`config.mk`:
```
export PLATFORM = ihp-sg13g2
export DESIGN_NAME = conv_mac_ctrl
export DESIGN_NICKNAME = d
export VERILOG_FILES = /design/src/rtl/conv_mac_ctrl.sv
export SDC_FILE = /design/constraint.sdc
export NUM_CORES = 1
export LEC_CHECK = 0
export ABC_AREA = 1
export BUFFER_PORTS_ARGS = -buffer_cell sg13g2_buf_2
export CORE_UTILIZATION = 45
export CTS_CLUSTER_SIZE = 5
export DETAILED_ROUTE_END_ITERATION = 8
export PLACE_DENSITY = 0.75
export SYNTH_ARGS = -nofsm -noshare
export SYNTH_HDL_FRONTEND = slang
export SYNTH_SLANG_ARGS = --single-unit
```
`constraint.sdc`:
```
create_clock -name clk -period 2.7 [get_ports clk]
set_input_delay 0 -clock clk [delete_from_list [all_inputs] [get_ports clk]]
set_output_delay 0 -clock clk [all_outputs]
set_load 0.01 [all_outputs]
```
`src/rtl/conv_mac_ctrl.sv`:
```
// conv_mac_ctrl: sequences a 2-D valid-mode convolution through an external MAC.
// It walks every output position, fetches input and filter words from
// row-major memories, feeds the MAC and hands each result out with a
// valid/ready handshake.
// Optional feature: define CONV_RELU_EN to clamp negative results to zero.
module conv_mac_ctrl #(
    parameter int INW  = 16,
    parameter int OUTW = 64,
    parameter int NMAX = 16,
    parameter int KMAX = 5,
    localparam int XAW = ($clog2(NMAX * NMAX) < 1) ? 1 : $clog2(NMAX * NMAX),
    localparam int WAW = ($clog2(KMAX * KMAX) < 1) ? 1 : $clog2(KMAX * KMAX),
    localparam int NW  = $clog2(NMAX + 1),
    localparam int KW  = $clog2(KMAX + 1)
) (
    input  logic            clk,
    input  logic            reset,
    input  logic            start,
    input  logic [NW-1:0]   n,
    input  logic [KW-1:0]   k,
    input  logic [OUTW-1:0] bias,
    output logic            busy,
    output logic            done,
    output logic [XAW-1:0]  x_addr,
    output logic [WAW-1:0]  w_addr,
    input  logic [INW-1:0]  x_data,
    input  logic [INW-1:0]  w_data,
    output logic [INW-1:0]  mac_in0,
    output logic [INW-1:0]  mac_in1,
    output logic [OUTW-1:0] mac_init_value,
    output logic            mac_init_acc,
    output logic            mac_input_valid,
    input  logic [OUTW-1:0] mac_out,
    output logic [OUTW-1:0] y_data,
    output logic [XAW-1:0]  y_idx,
    output logic            y_valid,
    input  logic            y_ready
);

    localparam int CW = (NW > KW) ? NW : KW;

    typedef enum logic [2:0] {IDLE, INIT, ISSUE, DRAIN, OUT} state_t;

    state_t          state_q, state_d;
    logic [NW-1:0]   n_q, n_d;
    logic [KW-1:0]   k_q, k_d;
    logic [OUTW-1:0] bias_q, bias_d;
    logic [NW-1:0]   r_q, r_d, c_q, c_d;
    logic [KW-1:0]   i_q, i_d, j_q, j_d;
    logic            drain_q, drain_d;
    logic            valid_q, valid_d;
    logic            done_q, done_d;

    logic [NW-1:0]   last_rc;
    logic            start_ok;
    logic            last_tap;
    logic            last_out;

    assign last_rc  = n_q - NW'(k_q);
    assign start_ok = start && (k != '0) && (CW'(k) <= CW'(n));
    assign last_tap = (i_q == k_q - KW'(1)) && (j_q == k_q - KW'(1));
    assign last_out = (r_q == last_rc) && (c_q == last_rc);

    // State and datapath registers, all cleared by the synchronous reset
    always_ff @(posedge clk) begin
        if (reset) begin
            state_q <= IDLE;
            n_q     <= '0;
            k_q     <= '0;
            bias_q  <= '0;
            r_q     <= '0;
            c_q     <= '0;
            i_q     <= '0;
            j_q     <= '0;
            drain_q <= 1'b0;
            valid_q <= 1'b0;
            done_q  <= 1'b0;
        end else begin
            state_q <= state_d;
            n_q     <= n_d;
            k_q     <= k_d;
            bias_q  <= bias_d;
            r_q     <= r_d;
            c_q     <= c_d;
            i_q     <= i_d;
            j_q     <= j_d;
            drain_q <= drain_d;
            valid_q <= valid_d;
            done_q  <= done_d;
        end
    end

    // Next-state selection: INIT -> ISSUE (k*k taps) -> DRAIN (2) -> OUT
    always_comb begin
        state_d = state_q;
        case (state_q)
            IDLE:    if (start_ok) state_d = INIT;
            INIT:    state_d = ISSUE;
            ISSUE:   if (last_tap) state_d = DRAIN;
            DRAIN:   if (drain_q) state_d = OUT;
            OUT:     if (y_ready) state_d = last_out ? IDLE : INIT;
            default: state_d = IDLE;
        endcase
    end

    // Counter, latch and strobe updates; the MAC valid trails ISSUE by one cycle
    always_comb begin
        n_d     = n_q;
        k_d     = k_q;
        bias_d  = bias_q;
        r_d     = r_q;
        c_d     = c_q;
        i_d     = i_q;
        j_d     = j_q;
        drain_d = drain_q;
        valid_d = (state_q == ISSUE);
        done_d  = 1'b0;
        case (state_q)
            IDLE: begin
                if (start_ok) begin
                    n_d    = n;
                    k_d    = k;
                    bias_d = bias;
                    r_d    = '0;
                    c_d    = '0;
                    i_d    = '0;
                    j_d    = '0;
                end
            end
            ISSUE: begin
                if (j_q == k_q - KW'(1)) begin
                    j_d = '0;
                    i_d = (i_q == k_q - KW'(1)) ? '0 : i_q + KW'(1);
                end else begin
                    j_d = j_q + KW'(1);
                end
            end
            DRAIN: drain_d = ~drain_q;
            OUT: begin
                if (y_ready) begin
                    if (last_out) begin
                        done_d = 1'b1;
                    end else if (c_q == last_rc) begin
                        c_d = '0;
                        r_d = r_q + NW'(1);
                    end else begin
                        c_d = c_q + NW'(1);
                    end
                end
            end
            default: ;
        endcase
    end

    // Output decode from state and counters
    always_comb begin
        busy            = (state_q != IDLE);
        done            = done_q;
        mac_init_acc    = (state_q == INIT);
        mac_input_valid = valid_q;
        y_valid         = (state_q == OUT);
        mac_in0         = x_data;
        mac_in1         = w_data;
        mac_init_value  = bias_q;
        x_addr          = (XAW'(r_q) + XAW'(i_q)) * XAW'(n_q) + XAW'(c_q) + XAW'(j_q);
        w_addr          = WAW'(i_q) * WAW'(k_q) + WAW'(j_q);
        y_idx           = XAW'(r_q) * XAW'(last_rc + NW'(1)) + XAW'(c_q);
`ifdef CONV_RELU_EN
        y_data          = mac_out[OUTW-1] ? '0 : mac_out;
`else
        y_data          = mac_out;
`endif
    end

endmodule

```
* Word-level counts from Yosys, hierarchy flattened
Index checks and enable logic that the tools add are counted.
** Cells by class
- $add $sub $neg :: 12
- Multiply operators :: 3
- Magnitude comparators :: 1
- Equal/unequal tests :: 15
- Mux-type cells :: 22
- Bitwise logic cells :: 3
- Reduce and logical (&&, ||, !) cells :: 16
** Operator list (number)
- $mux W5 :: 7
- $mux W3 :: 8
- $pmux W5 S2 :: 2
- $add A8 B5 Y8 :: 2
- $pmux W3 S5 :: 1
- $pmux W3 S2 :: 2
- $add A5 B1 Y5 const B :: 2
- $eq A5 B5 Y1 :: 2
- $add A8 B3 Y8 :: 1
- $mul A5 B6 Y8 :: 1
- $mul A6 B5 Y8 :: 1
- $ne A2 B1 Y1 const B :: 4
- $reduce_and A4 Y1 :: 2
- $add A3 B1 Y3 const B :: 2
- $add A5 B1 Y6 const B :: 1
- $add A5 B3 Y6 :: 1
- $eq A3 B2 Y1 const B :: 2
- $eq A3 B3 Y1 :: 2
- $ne A2 B2 Y1 const B :: 3
- $reduce_bool A3 Y1 :: 2
- $add A5 B3 Y5 :: 1
- $le A3 B5 Y1 :: 1
- $mul A3 B3 Y5 :: 1
- $reduce_and A5 Y1 :: 1
- 12 further kinds :: 20
** Storage, ports and cells
- Bits in registers :: 94
- Output and inout bits :: 186
- Logic and storage cells :: 83

* Longest topological paths before layout
Gate-level depths: netlist (run 1).
- Depth in word-level cells :: 6
- Gate-level depth with buffers :: 32
- Mapped depth without buffers :: 31

* Worst setup path before layout (run 1)
OpenSTA, ideal clock, no wires.
- Path kind :: register to output
- From :: register k_q[0]
- To :: output y_idx[7]
- Arrival time :: 2.212 ns
- Data required time :: 2.700 ns
- Slack :: 0.488 ns
- Cell stages (with the launch flop) :: 22
- Cells stage by stage :: dfrbpq_1 -> buf_8 -> inv_8 -> nor2_2 -> nand2b_2 -> nand3_1 -> nand2b_2 -> nand2b_2 -> xnor2_1 -> nand2_1 -> nand2_1 -> nand3_1 -> nand3_1 -> nand2_2 -> xnor2_1 -> xnor2_1 -> xnor2_1 -> o21ai_1 -> nand2_2 -> nand2_1 -> nand2_2 -> nand2_2
** Between the ends
- Cells in the longest elaborated chain, start to end :: 4
** Ends and longest elaborated chain
- from (decl) :: RTL line 46 : logic [KW-1:0] k_q, k_d;
- from (signal assigned) :: RTL line 81 : k_q <= k_d;
- $sub A5 B3 Y5 :: RTL line 59 : assign last_rc = n_q - NW'(k_q);
- $add A5 B1 Y6 :: RTL line 167 : y_idx = XAW'(r_q) * XAW'(last_rc + NW'(1)) + XAW'(c_q);
- $mul A5 B6 Y8 :: RTL line 167
- $add A8 B5 Y8 :: RTL line 167
- to (decl) :: RTL line 35 : output logic [XAW-1:0] y_idx,
Every way passes these cells.

* Worst setup path after layout (run 1)
Same ends and word-level chain as after synthesis.

==> results.txt, run 1 <==
- In this run the mean area of a mapped cell was 12.1 µm².
- The first global-routing pass estimated 48,300 µm of wire.
- Clk slew on worst S/H paths: 0.03 ns
* Routed wire per std cell: 22.7 µm
- Run status: finished, violations left
- The library cell used most frequently in the layout, excluding fill and tap cells, is sg13g2_buf_2.
* Multi-input gate area in the final layout: 6560 µm²
* Max-fanout violation count: 1
- For this run, the register share of the synthesized area comes to 0.349.
- Most frequently used flop master after synthesis: sg13g2_dfrbpq_1
* FF-to-FF setup slack: 0.29 ns
- Die Y: 206 µm
- In this run the tightest slew margin relative to its limit is 0.891.
- Total number of vias: 7,677
- Number of warnings printed during yosys synthesis: 1
* Top-level I/O count: 358
- Area grow syn2layout: 29.1%
- Count of maximum capacitance violations: 0
- Worst-case clock skew: 0.00470 ns
- Global routing finished with a remaining overflow of 0.
* Critical path data required time: 2.70 ns
- The H-tree was split into 4 levels.
- Site row count: 44
- Of the total power, registers draw 0.400.
* Initial standard-cell utilization of the core: 0.464
- The worst setup path is of the reg2out kind.
- Antenna Cells: 0
- The number of failing hold endpoints at the final stage came to 0.
* Clk Tree Root Cell: sg13g2_buf_8
- Entering global routing, the biggest net connects 17 pins.
* Fillers: 1,500
- The share of total power dissipated in the clock network is 0.184.
- Areal power density over the cells: 419 nW/µm²
- Of the cells placed in the final design, the portion with a size suffix greater than 1 is 0.176.
- Detailed placement HPWL: 23,000 µm
* Synthesized instance count: 1,091
* Remaining routing DRC violations: 0
- Of the available clock period, the critical path in the final layout requires 1.02.
- In the global route stage, overall resource usage came out at 0.0981.
* Type of element launching the critical path: flop
- Setup violations remaining at the end of the flow were counted as 2.
- RSZ-0062 raised after global routing: true
* Worst slew pin tran: 0.273 ns
- At the end of the flow the core is filled with cells to 0.599.
- Vias in the first global route: 7,467
- The die covers 42,500 µm².
* Switching power of the nets: 0.00249 W
- FF+latch area: 4620 µm²
- Weighted congestion reported at the end of routability-driven placement: 0.611
- Number of detailed-routing iterations run before antenna repair: 5
- The initial antenna violation count was 0.
- The worst setup path is captured at an output port.
- Placeable Area: 28,400 µm²
- In this run, synthesis produced a sequential element count of 94.
- DP Worst Slack: 0.0588 ns
- The mapped netlist covers 13,200 µm².
- Library cells used by synthesis: 34
- The max-slew violation total from the final report was 0.
- # nets final: 1,574
* Tap Count: 0
- Port buffering added 165 buffers.
- Static timing analysis puts the maximum clock frequency at 0.362 GHz.
- Of the total power, the share spent switching nets is 0.349.
- The top cell types in the final layout, fill and taps aside, are 167 x sg13g2_buf_2, 154 x sg13g2_inv_1, 141 x sg13g2_nand2_1, 100 x sg13g2_a21oi_1, 100 x sg13g2_buf_1.
- WP data arrival: 2.77 ns
- In this run the remaining antenna-violating nets after routing total 0.
* Number of violations reported at the end of detailed-routing iteration 0: 383
- TritonCTS built the clock tree.
- Crit path setup slack, layout: -0.0654 ns
- Logic gate share of total power: 0.416
- In this run the horizontal extent of the chip is 206 µm.
- Failing checks: fanout limit, setup timing
* Crit path time final: 2.77 ns
- Crit-path max FO: 5
* Internal power component: 0.00464 W
- After detailed routing, the total wire length is 31,900 µm.
- Using the TritonRoute via totals, the vias-per-cell ratio works out to 5.48.
- The tightest min-delay check is of the in2out type.
- Peak ir drop on the vdd network: 0.00509 V
- Total clock buffers created by CTS: 17
* Clock insertion delay at the later pin of the skew report: 0.30 ns
- Total power for the finished layout comes to 0.00713 W.
* Clock sink total: 94
- Leakage: 833 nW
- The clock passes through at most 2 buffers.
[metrics by stage]
stage / area [µm²] / hold WS, ns / TNS, ns / std cells
3_3_place_gp: 14500 / 0.0000401 / 0 / 1254
6_report: 17000 / 0.00000758 / -0.0935 / 1402
5_1_grt: 17000 / 0.0000689 / -0.837 / 1402
2_1_floorplan: 13900 / 0.0669 / 0 / 1184
3_5_place_dp: 14500 / 0.0000401 / 0 / 1254
4_1_cts: 16700 / 0.0000401 / -0.00907 / 1369
[metal layers]
layer,global-route usage,wire length [µm],vias to the layer above
Metal1,-,-,3926
Metal2,0.235,16100,3499
Metal3,0.163,14500,250
Metal4,0.00167,1260,2
Metal5,0,5,-
[worst paths after layout]
path | startpoint | endpoint | cells after the start
worst min register to register | mac_init_value[40] | mac_init_value[40] | 2
worst min-delay path | mac_out[33] | y_data[33] | 0
worst max-delay path | k_q[0] | y_idx[7] | 23
worst max register to register | k_q[0] | r_q[4] | 22
[synth_stat cells, types with 3 or more instances]
library cell	instances	share of area
sg13g2_buf_8	7	0.013
sg13g2_dfrbpq_1	94	0.35
sg13g2_inv_1	154	0.064
sg13g2_a21oi_1	102	0.070
sg13g2_buf_2	3	0.0021
sg13g2_nand2b_1	19	0.013
sg13g2_nor2_1	79	0.043
sg13g2_xor2_1	27	0.030
sg13g2_nor2b_1	13	0.0089
sg13g2_nor3_1	21	0.014
sg13g2_inv_2	4	0.0022
sg13g2_nand2_1	155	0.085
sg13g2_buf_1	132	0.073
sg13g2_nand3_1	68	0.047
sg13g2_a21o_1	6	0.0058
sg13g2_nand2_2	13	0.011
sg13g2_xnor2_1	69	0.076
sg13g2_nor2_2	5	0.0041
sg13g2_nand2b_2	4	0.0044
sg13g2_o21ai_1	89	0.061
sg13g2_and2_1	7	0.0048
[worst max-delay path: stages (launching register included)]
cell	delay (ns)
sg13g2_dfrbpq_2	0.22
sg13g2_inv_8	0.03
sg13g2_nor2_2	0.07
sg13g2_nand2b_2	0.13
sg13g2_nand2b_2	0.06
sg13g2_xnor2_1	0.14
sg13g2_nand2b_2	0.12
sg13g2_nand2b_2	0.15
sg13g2_xnor2_1	0.17
sg13g2_nand2_1	0.11
sg13g2_nand2_1	0.05
sg13g2_nand3_1	0.14
sg13g2_nand3_1	0.08
sg13g2_buf_4	0.11
sg13g2_nand2_2	0.05
sg13g2_xnor2_1	0.12
sg13g2_xnor2_1	0.14
sg13g2_xnor2_1	0.14
sg13g2_o21ai_1	0.17
sg13g2_nand2_2	0.09
sg13g2_nand2_2	0.04
sg13g2_nand2_2	0.05
sg13g2_nand2_2	0.03
sg13g2_buf_2	0.08
[cell type report]
class                           count  share of cell area
Inverter                          161              0.0537
Tie cell                           94              0.0401
Timing Repair Buffer              343               0.204
Multi-Input combinational cell    691               0.386
Sequential cell                    94               0.272
Clock inverter                      2            0.000640
Clock buffer                       17              0.0440
[logic make-up after synthesis]
| kind of cell | count (synthesis) | synth area share |
|---|---|---|
| AOI/OAI and AO/OA | 202 | 0.142 |
| xor gates and xnor gates | 96 | 0.106 |
| buffers and inverters | 305 | 0.158 |
| DFF | 94 | 0.349 |
| other | 1 | 0.000551 |
| and+or+nand+nor | 393 | 0.244 |
[sequential cells by signal (all words and copies together), names as in the netlist]
register	flops
c_q	5
n_q	5
mac_input_valid	1
mac_init_value	64
done	1
i_q	3
drain_q	1
j_q	3
k_q	3
state_q	3
r_q	5
[what timing repair did]
action,in CTS,in global routing
pin swaps,7,29
hold endpoints to repair,76,0
endpoints found under the setup margin,5,7
resized for setup,10,23
cloned,0,0
setup buffers,22,33
hold buffers,74,0
[power groups by stage]
stage,clock network [W],logic (W),registers (W)
floorplan,0,0.00173,0.00284
global placement,0,0.00253,0.00283
detailed placement,0,0.00259,0.00284
CTS,0.00133,0.00277,0.00283
global route,0.00139,0.00324,0.00288
finish,0.00131,0.00297,0.00285
No activity file was read; power rests on OpenSTA's default activity.
==> inputs of run 2 (changes only) <==
--- a/config.mk
+++ b/config.mk
@@ -5,12 +5,12 @@
 export SDC_FILE = /design/constraint.sdc
 export NUM_CORES = 1
 export LEC_CHECK = 0
-export ABC_AREA = 1
 export BUFFER_PORTS_ARGS = -buffer_cell sg13g2_buf_2
 export CORE_UTILIZATION = 45
 export CTS_CLUSTER_SIZE = 5
 export DETAILED_ROUTE_END_ITERATION = 8
-export PLACE_DENSITY = 0.75
+export PLACE_DENSITY = 0.72
+export SKIP_LAST_GASP = 1
 export SYNTH_ARGS = -nofsm -noshare
 export SYNTH_HDL_FRONTEND = slang
 export SYNTH_SLANG_ARGS = --single-unit
==> run 2 against run 1 <==
  * The run ends with fanout limit unresolved
  * Wire length grew 21%
  * Design area is 14% higher
  * First-iteration DRC count rose by 68%
  * Critical path depth decreased by 9
  * Sequential cell count did not move
  * Sequential share of layout area decreased by 3.2 points
  * Global-route usage grew 0.35 points
  * Sequential power fell by 25%
  * Maximum frequency is 9.4% higher
  * Non-clock buffer count rose by 43
  * Largest power group is now registers
==> results.txt, run 2 <==
- The share of total power in the clock network came to 0.293 (was 0.184).
- Number of register bits inferred by synthesis: 94 (unchanged)
- The count of final setup violators came to 0 (was 2).
* Vias per std cell: 5.98 (was 5.48)
* Fillers: 1,874 (was 1,500)
- The depth of the worst hold-timing path came to 0 (unchanged).
- The kind of end point of the critical path was an output port (unchanged).
- Initial standard-cell utilization of the core: 0.463 (was 0.464)
* Placed insts: 1,417 (was 1,254)
- The proportion of total power due to net switching is 0.244 (was 0.349).
* Failing checks: fanout limit (was fanout limit, setup timing)
- Internal power component: 0.00342 W (was 0.00464 W)
* Library cells used by synthesis: 36 (was 34)
* Delay of the slowest cell on the worst path: 0.27 ns (was 0.22 ns)
* Number of antenna violations at the first check in global routing: 0 (unchanged)
* Sequential area share after synthesis: 0.296 (was 0.349)
- The combinational cell fraction of total power came to 0.234 (was 0.416).
- Endpoint of the lowest-slack register-to-register path: r_q[4] (unchanged)
* Detailed placement HPWL: 28,900 µm (was 23,000 µm)
- Worst-case clock skew: 0.00700 ns (was 0.00470 ns)
- The overall fraction of global-route tracks in use was 0.102 (was 0.0981).
- Vias in the first global route: 8,978 (was 7,467)
* Placeable Area: 33,600 µm² (was 28,400 µm²)
- The instance area at placement came to 16,900 µm² (was 14,500 µm²).
- The Metal2 wire length came to 19,400 µm (was 16,100 µm).
- The starting DRC count in detailed routing came to 644 (was 383).
- Site row count: 48 (was 44)
* Number of detailed-routing iterations run before antenna repair: 5 (unchanged)
- Final hold viol count: 0 (unchanged)
- The final critical-path share of the clock period was 0.936 (was 1.02).
- The clock tree from TritonCTS is built (unchanged).
- Overflow after GRT: 0 (unchanged)
* Critical path start-end classification: reg2out (unchanged)
- # nets final: 1,728 (was 1,574)
* Overall power consumption: 0.00453 W (was 0.00713 W)
- Slowest-stage cell, CP: sg13g2_dfrbpq_1 (was sg13g2_dfrbpq_2)
- The boundary pin count was 358 (unchanged).
- Pin count of the biggest net entering global routing: 17 (unchanged)
- The average cell area after synthesis is 12.3 µm² (was 12.1 µm²).
- Run status: finished, violations left (unchanged)
* Slew Limit Headroom: 0.842 (was 0.891)
- Floorplan die area: 48,800 µm² (was 42,500 µm²)
- Peak ir drop on the vdd network: 0.00648 V (was 0.00509 V)
* WP data arrival: 2.53 ns (was 2.77 ns)
- Highest-count cells in the layout ignoring fill and taps: 216 x sg13g2_nand2_1, 185 x sg13g2_buf_2, 125 x sg13g2_a21oi_1, 122 x sg13g2_buf_1, 94 x sg13g2_tiehi (was 167 x sg13g2_buf_2, 154 x sg13g2_inv_1, 141 x sg13g2_nand2_1, 100 x sg13g2_a21oi_1, 100 x sg13g2_buf_1).
- Max-fanout violation count: 1 (unchanged)
- Wire length of the first global-routing pass: 58,800 µm (was 48,300 µm)
* Worst slew pin tran: 0.397 ns (was 0.273 ns)
* Share of power burned in registers: 0.473 (was 0.400)
- Most used standard cells in the synthesized netlist: 218 x sg13g2_nand2_1, 182 x sg13g2_buf_1, 126 x sg13g2_a21oi_1 (was 155 x sg13g2_nand2_1, 154 x sg13g2_inv_1, 132 x sg13g2_buf_1).
- The start point of the worst hold path is x_data[12] (was mac_out[33]).
- Areal power density over the cells: 234 nW/µm² (was 419 nW/µm²)
- The count of synthesis-stage warnings from yosys is 1 (unchanged).
- The depth of the most critical reg-to-reg path was 14 (was 22).
- The critical path data required time came to 2.70 ns (about the same).
- The total detailed-routing wirelength is 38,500 µm (was 31,900 µm).
- The number of H-tree levels came to 4 (unchanged).
- Synth Cell Area: 15,600 µm² (was 13,200 µm²)
- The minimum setup slack among reg-to-reg paths came to 0.31 ns (was 0.29 ns).
- Worst hold path type: in2out (unchanged)
- The number of antenna repair diodes is 0 (unchanged).
* Detail Route Metal4 WL: 1740 µm (was 1260 µm)
- The most frequent standard cell in the layout excluding fill and tap cells was sg13g2_nand2_1 (was sg13g2_buf_2).
- The area share of the largest cell type after synthesis came to 0.296 (was 0.349).
- Routed wire per std cell: 24.7 µm (was 22.7 µm)
- Clock insertion delay at the later pin of the skew report: 0.29 ns (was 0.30 ns)
- FMAX: 0.396 GHz (was 0.362 GHz)
* Remaining routing DRC violations: 0 (unchanged)
* Crit path time final: 2.53 ns (was 2.77 ns)
- DP Worst Slack: 0.127 ns (was 0.0588 ns)
* Endpoint of the worst hold-timing path: mac_in0[12] (was y_data[33])
- The reg-to-reg startpoint is k_q[2] (was k_q[0]).
- Clk Tree Root Cell: sg13g2_buf_8 (unchanged)
* Die Y: 221 µm (was 206 µm)
* Die boundary width: 221 µm (was 206 µm)
* Post-DRT Antenna Nets: 0 (unchanged)
- Metal3 routed wirelength: 17,300 µm (was 14,500 µm)
- The final non-filler cell total is 1,556 (was 1,402).
* Area grow syn2layout: 24.2% (was 29.1%)
- The clock buffer count from CTS was 17 (unchanged).
* Type of element launching the critical path: flop (unchanged)
* Util after Layout: 0.575 (was 0.599)
- Count of maximum capacitance violations: 0 (unchanged)
- The deepest clock path buffer count came to 2 (unchanged).
* Library cell with the largest summed area after synthesis: sg13g2_dfrbpq_1 (unchanged)
* CP Cell Sequence: buf_2 -> buf_1 -> and2_1 -> nand4_1 -> mux2_1 -> and4_1 -> or2_1 -> a22oi_1 -> a22oi_1 -> or3_1 -> a22oi_1 -> buf_1 -> xnor2_1 -> buf_2 (was inv_8 -> nor2_2 -> nand2b_2 -> nand2b_2 -> xnor2_1 -> nand2b_2 -> nand2b_2 -> xnor2_1 -> nand2_1 -> nand2_1 -> nand3_1 -> nand3_1 -> buf_4 -> nand2_2 -> xnor2_1 -> xnor2_1 -> xnor2_1 -> o21ai_1 -> nand2_2 -> nand2_2 -> nand2_2 -> nand2_2 -> buf_2)
- The reported leakage power is 1010 nW (was 833 nW).
- Cell family contributing the most delay on the critical path: simple AND/OR/NAND/NOR gates (unchanged)
* Tap Count: 0 (unchanged)
* Crit path setup slack, layout: 0.172 ns (was -0.0654 ns)
- Dominant cells by area after synthesis: sg13g2_dfrbpq_1 30%, sg13g2_nand2_1 10%, sg13g2_buf_1 8.5%, sg13g2_xnor2_1 8.4%, sg13g2_a21oi_1 7.4% (was sg13g2_dfrbpq_1 35%, sg13g2_nand2_1 8.5%, sg13g2_xnor2_1 7.6%, sg13g2_buf_1 7.3%, sg13g2_a21oi_1 7.0%).
* Weighted congestion reported at the end of routability-driven placement: 0.618 (was 0.611)
- Max-slew violations: 0 (unchanged)
- The total vias in the final route came to 9,300 (was 7,677).
- Clk slew on worst S/H paths: 0.03 ns (about the same)
- Clock sink total: 94 (unchanged)
* Crit-path most repeated cell: sg13g2_a22oi_1
- The combined buffer and inverter count along the critical path was 4 (was 3).
- Most frequently used flop master after synthesis: sg13g2_dfrbpq_1 (unchanged)
- Crit-path max FO: 7 (was 5)
* Flip-flop count of the largest register, all copies and words added: 64 (unchanged)
* PortBufs: 165 (unchanged)
- The most repeated cell in the gate-level netlist after synthesis is sg13g2_nand2_1 (unchanged).
* Synthesized instance count: 1,262 (was 1,091)
* Switching power of the nets: 0.00110 W (was 0.00249 W)
- Ratio of cells with drive above 1 in the final layout: 0.148 (was 0.176)
- The final instance area came to 19,300 µm² (was 17,000 µm²).
## run 2: changes by cell type in the layout (fill, tap and decap cells not counted), moves of 23 or more
cell            before  now
sg13g2_a21oi_1     100  125
sg13g2_a21o_1        6   29
sg13g2_nand2_2      27    4
sg13g2_nand3_1      68   43
sg13g2_a22oi_1       2   37
sg13g2_nand2_1     141  216
sg13g2_inv_1       154   42
## run 2: how the worst max path moves through the flow
stage | startpoint | slack, ns | cells after the start | to
2_1_floorplan | n_q[1] | 0.60 | 16 | y_idx[7]
3_3_place_gp | n_q[2] | 0.23 | 14 | y_idx[7]
3_5_place_dp | n_q[2] | 0.13 | 14 | y_idx[7]
4_1_cts | k_q[1] | 0.005 | 14 | y_idx[7]
5_1_grt | r_q[1] | -0.03 | 15 | x_addr[7]
6_report | r_q[2] | 0.17 | 14 | y_idx[6]
## run 2: per-stage QoR
step / TNS, ns / hold slack, ns
4_1_cts: 0 / 0.0000401
3_5_place_dp: 0 / 0.0000401
6_report: 0 / 0.00000819
3_3_place_gp: 0 / 0.0000401
2_1_floorplan: 0 / 0.0669
5_1_grt: -0.0630 / 0.0000674
## run 2: metal layers
metal	share of wire	global-route usage	vias up
Metal5	0	0	-
Metal4	0.045	0.00315	0
Metal3	0.45	0.167	329
Metal2	0.50	0.244	4251
Metal1	-	-	4720
## run 2: cell families after synthesis
group,Yosys count,synth area share
DFF,94,0.296
AOI/OAI and AO/OA,290,0.188
other,1,0.000467
and+or+nand+nor,512,0.282
buffers and inverters,244,0.116
muxes,14,0.0176
xor gates and xnor gates,107,0.0999
## run 2: repair_timing
action | CTS | global route
hold buffers | 76 | 0
gates resized for setup | 1 | 30
endpoints found under the setup margin | 3 | 7
pin swaps | 6 | 26
endpoints found under the hold margin | 76 | 0
setup buffers | 10 | 34
## run 2: area by class of cell
cell class | count | area (µm²) | share of cell area
clock buffers | 17 | 749 | 0.0388
flip-flops and latches | 94 | 4620 | 0.239
inverters | 40 | 218 | 0.0113
repair buffers | 386 | 3860 | 0.200
clock inverters | 2 | 10.9 | 0.000564
multi-input cells | 923 | 9180 | 0.475
tie cells | 94 | 682 | 0.0353
## run 2: power by group through the flow
stage | sequential, W | combinational [W] | clock [W]
2_1_floorplan | 0.00214 | 0.000680 | 0
3_3_place_gp | 0.00215 | 0.000906 | 0
3_5_place_dp | 0.00215 | 0.000916 | 0
6_report | 0.00214 | 0.00106 | 0.00133
4_1_cts | 0.00213 | 0.00100 | 0.00135
5_1_grt | 0.00215 | 0.00116 | 0.00140
==> inputs of run 3 (changes only) <==
--- a/config.mk
+++ b/config.mk
@@ -9,6 +9,7 @@
 export CORE_UTILIZATION = 45
 export CTS_CLUSTER_SIZE = 5
 export DETAILED_ROUTE_END_ITERATION = 8
+export MAX_ROUTING_LAYER = Metal4
 export PLACE_DENSITY = 0.72
 export SKIP_LAST_GASP = 1
 export SYNTH_ARGS = -nofsm -noshare
==> run 3 against run 2 <==
  * The run still ends with fanout limit unresolved
  * Die area unchanged
  * Sequential share of layout area about the same
  * Setup slack improved by 0.0015 ns
  * Final cell count unchanged
  * Global-route usage rose by 3.9 points
  * Via count shrank 0.76%
  * Combinational power hardly changed
  * Largest cell class unchanged
==> results.txt, run 3 (same netlist as run 2, synthesis figures left out) <==
* PortBufs: 165 (unchanged)
- Vias in the first global route: 9,052 (was 8,978)
- The placer congestion estimate came to 0.780 (was 0.618).
- Crit-path max FO: 7 (unchanged)
- Placeable Area: 33,600 µm² (unchanged)
- The floorplan row count is 48 (unchanged).
- Instance area after placement: 16,900 µm² (unchanged)
- Peak ir drop on the vdd network: 0.00648 V (about the same)
- Count of maximum capacitance violations: 0 (unchanged)
* Total clock buffers created by CTS: 17 (unchanged)
- Highest-count cells in the layout ignoring fill and taps: 217 x sg13g2_nand2_1, 185 x sg13g2_buf_2, 125 x sg13g2_a21oi_1, 122 x sg13g2_buf_1, 94 x sg13g2_tiehi (was 216 x sg13g2_nand2_1, 185 x sg13g2_buf_2, 125 x sg13g2_a21oi_1, 122 x sg13g2_buf_1, 94 x sg13g2_tiehi)
- The average detailed-routed wire length per instance is 24.8 µm (was 24.7 µm).
- Max-slew violations: 0 (unchanged)
- The starting utilization of the core area is 0.463 (unchanged).
- Clock sink total: 94 (unchanged)
* Worst slew pin tran: 0.399 ns (was 0.397 ns)
- Util after Layout: 0.574 (was 0.575)
* Setup-violating endpoint count in the final report: 0 (unchanged)
* Antenna Cells: 0 (unchanged)
- The worst path setup slack after routing is 0.174 ns (was 0.172 ns).
- The category of cells accounting for the largest share of critical-path delay is simple AND/OR/NAND/NOR gates (unchanged).
- The detailed-route vias per instance came to 5.93 (was 5.98).
* Slew Limit Headroom: 0.841 (was 0.842)
- Die Y: 221 µm (unchanged)
- The cell chosen for the clock root is sg13g2_buf_8 (unchanged).
- The startpoint-to-endpoint class of the critical path was reg2out (unchanged).
- The data arrival time of the critical path is 2.53 ns (about the same).
- The flip-flop count of the largest register, all copies and words added is 64 (unchanged).
- The layout net count came to 1,728 (unchanged).
- CTS tree: built (unchanged)
- The switching power total was 0.00111 W (was 0.00110 W).
* Worst-case clock skew: 0.00599 ns (was 0.00700 ns)
* FMAX: 0.396 GHz (about the same)
- The tap cell count is 0 (unchanged).
- The initial antenna violation count came to 0 (unchanged).
* Detailed placement HPWL: 28,900 µm (unchanged)
- Remaining routing DRC violations: 0 (unchanged)
* CP Cell Sequence: buf_2 -> buf_1 -> and2_1 -> nand4_1 -> mux2_1 -> and4_1 -> nor4_1 -> nor4_2 -> a22oi_1 -> nand3b_1 -> a22oi_1 -> o21ai_1 -> xnor2_1 -> buf_2 (was buf_2 -> buf_1 -> and2_1 -> nand4_1 -> mux2_1 -> and4_1 -> or2_1 -> a22oi_1 -> a22oi_1 -> or3_1 -> a22oi_1 -> buf_1 -> xnor2_1 -> buf_2)
- The starting DRC count in detailed routing is 623 (was 644).
- The total vias in the final route is 9,229 (was 9,300).
* Delay of the slowest cell on the worst path: 0.27 ns (about the same)
* Logic gate share of total power: 0.235 (was 0.234)
* Ratio of cells with drive above 1 in the final layout: 0.147 (was 0.148)
* Area grow syn2layout: 24.2% (about the same)
- The worst slack after detailed placement was 0.127 ns (unchanged).
- The max-fanout violation count came to 1 (unchanged).
- The total power divided by cell area is 235 nW/µm² (was 234 nW/µm²).
- The combined buffer and inverter count along the critical path came to 3 (was 4).
* Tot GR Track Use: 0.141 (was 0.102)
- Share of power burned in registers: 0.473 (about the same)
- The area enclosed by the die boundary came to 48,800 µm² (unchanged).
* Final hold viol count: 0 (unchanged)
* Worst hold path type: in2out (unchanged)
* Clock insertion delay at the later pin of the skew report: 0.29 ns (about the same)
* Post-DRT Antenna Nets: 0 (unchanged)
* Number of detailed-routing iterations run before antenna repair: 4 (was 5)
- The final critical delay including setup and external delays was 2.53 ns (about the same).
* Final worst path period share: 0.936 (about the same)
- Internal power component: 0.00342 W (about the same)
* Failing checks: fanout limit (unchanged)
* Clock Path Buffers: 2 (unchanged)
- The most frequent standard cell in the layout excluding fill and tap cells is sg13g2_nand2_1 (unchanged).
- The remaining global-route overflow is 0 (unchanged).
- The wire length of the first global-routing pass came to 59,000 µm (was 58,800 µm).
- The share of total power in the clock network is 0.293 (about the same).
- The setup TNS is 0 ns (unchanged).
* Die boundary width: 221 µm (unchanged)
* Run status: finished, violations left (unchanged)
- The kind of launch point of the worst setup path is a flop (unchanged).
- Switching Fraction: 0.244 (about the same)
* Overall power consumption: 0.00453 W (about the same)
- Leakage: 1010 nW (about the same)
- The number of filler instances in the final layout came to 1,883 (was 1,874).
- The final instance area was 19,300 µm² (about the same).
- The number of H-tree levels came to 4 (unchanged).
- The kind of end point of the critical path was an output port (unchanged).
* Critical path data required time: 2.70 ns (about the same)
* Top-level I/O count: 358 (unchanged)
* Total wirelength of the detailed-routed design: 38,700 µm (was 38,500 µm)
- Clk slew on worst S/H paths: 0.03 ns (about the same)
* Slowest-stage cell, CP: sg13g2_dfrbpq_1 (unchanged)
* Pin count of the biggest net entering global routing: 17 (unchanged)
[run 3: cell count changes in the layout (fill, tap and decap cells not counted)]
cell | previous run | this run
sg13g2_mux2_1 | 12 | 13
sg13g2_mux2_2 | 1 | 0
sg13g2_nand2_1 | 216 | 217
sg13g2_nand2_2 | 4 | 3
[run 3: final cells by class]
cell class / instances / area (µm²) / share of cell area
Clock inverter: 2 / 10.9 / 0.000564
Multi-Input combinational cell: 923 / 9170 / 0.475
Clock buffer: 17 / 749 / 0.0388
Sequential cell: 94 / 4620 / 0.239
Inverter: 40 / 218 / 0.0113
Tie cell: 94 / 682 / 0.0353
Timing Repair Buffer: 386 / 3860 / 0.200
[run 3: path summary, 6_finish.rpt]
| kind | from | to | slack [ns] | cells after the start |
|---|---|---|---|---|
| worst max-delay path | r_q[2] | y_idx[7] | 0.17 | 14 |
| worst max register to register | k_q[2] | r_q[4] | 0.32 | 14 |
| worst min-delay path | x_data[12] | mac_in0[12] | 0.000008 | 0 |
| worst min register to register | mac_init_value[58] | mac_init_value[58] | 0.30 | 2 |
[run 3: worst register-to-register path: stages (launching register included)]
cell and delay (ns):
sg13g2_dfrbpq_2 0.21, sg13g2_nand2b_2 0.15, sg13g2_a21o_1 0.17, sg13g2_o21ai_1 0.16, sg13g2_buf_2 0.15, sg13g2_buf_1 0.14, sg13g2_xnor2_1 0.14, sg13g2_mux2_1 0.14
sg13g2_or4_1 0.13, sg13g2_a21oi_1 0.09, sg13g2_nor2b_1 0.20, sg13g2_and2_1 0.21, sg13g2_nand4_1 0.15, sg13g2_xnor2_1 0.12, sg13g2_nor3_1 0.09
[run 3: power by group through the flow]
stage	clock network (W)	registers, W	logic [W]
after global placement	0	0.00215	0.000906
final	0.00133	0.00214	0.00106
after floorplan	0	0.00214	0.000680
after global routing	0.00140	0.00215	0.00116
after detailed placement	0	0.00215	0.000916
after CTS	0.00135	0.00213	0.00100
[run 3: what timing repair did]
| action | in CTS | in global routing |
|---|---|---|
| cloned | 0 | 0 |
| gates resized for setup | 1 | 28 |
| setup buffers | 10 | 34 |
| endpoints found under the setup margin | 3 | 7 |
| hold buffers | 76 | 0 |
| pin swaps | 6 | 25 |
| endpoints found under the hold margin | 76 | 0 |
[run 3: metal layers]
metal   vias to the layer above  track usage  wire length (µm)
Metal1                     4720            -                 -
Metal2                     4251        0.245             19800
Metal3                      258        0.167             17400
Metal4                        0      0.00270              1480
Metal5                        -            -                 0
[run 3: per-stage QoR]
step	instances	hold slack, ns
finish	1556	0.00000819
global route	1556	0.0000674
CTS	1522	0.0000401
detailed placement	1417	0.0000401
global placement	1417	0.0000401
floorplan	1355	0.0669
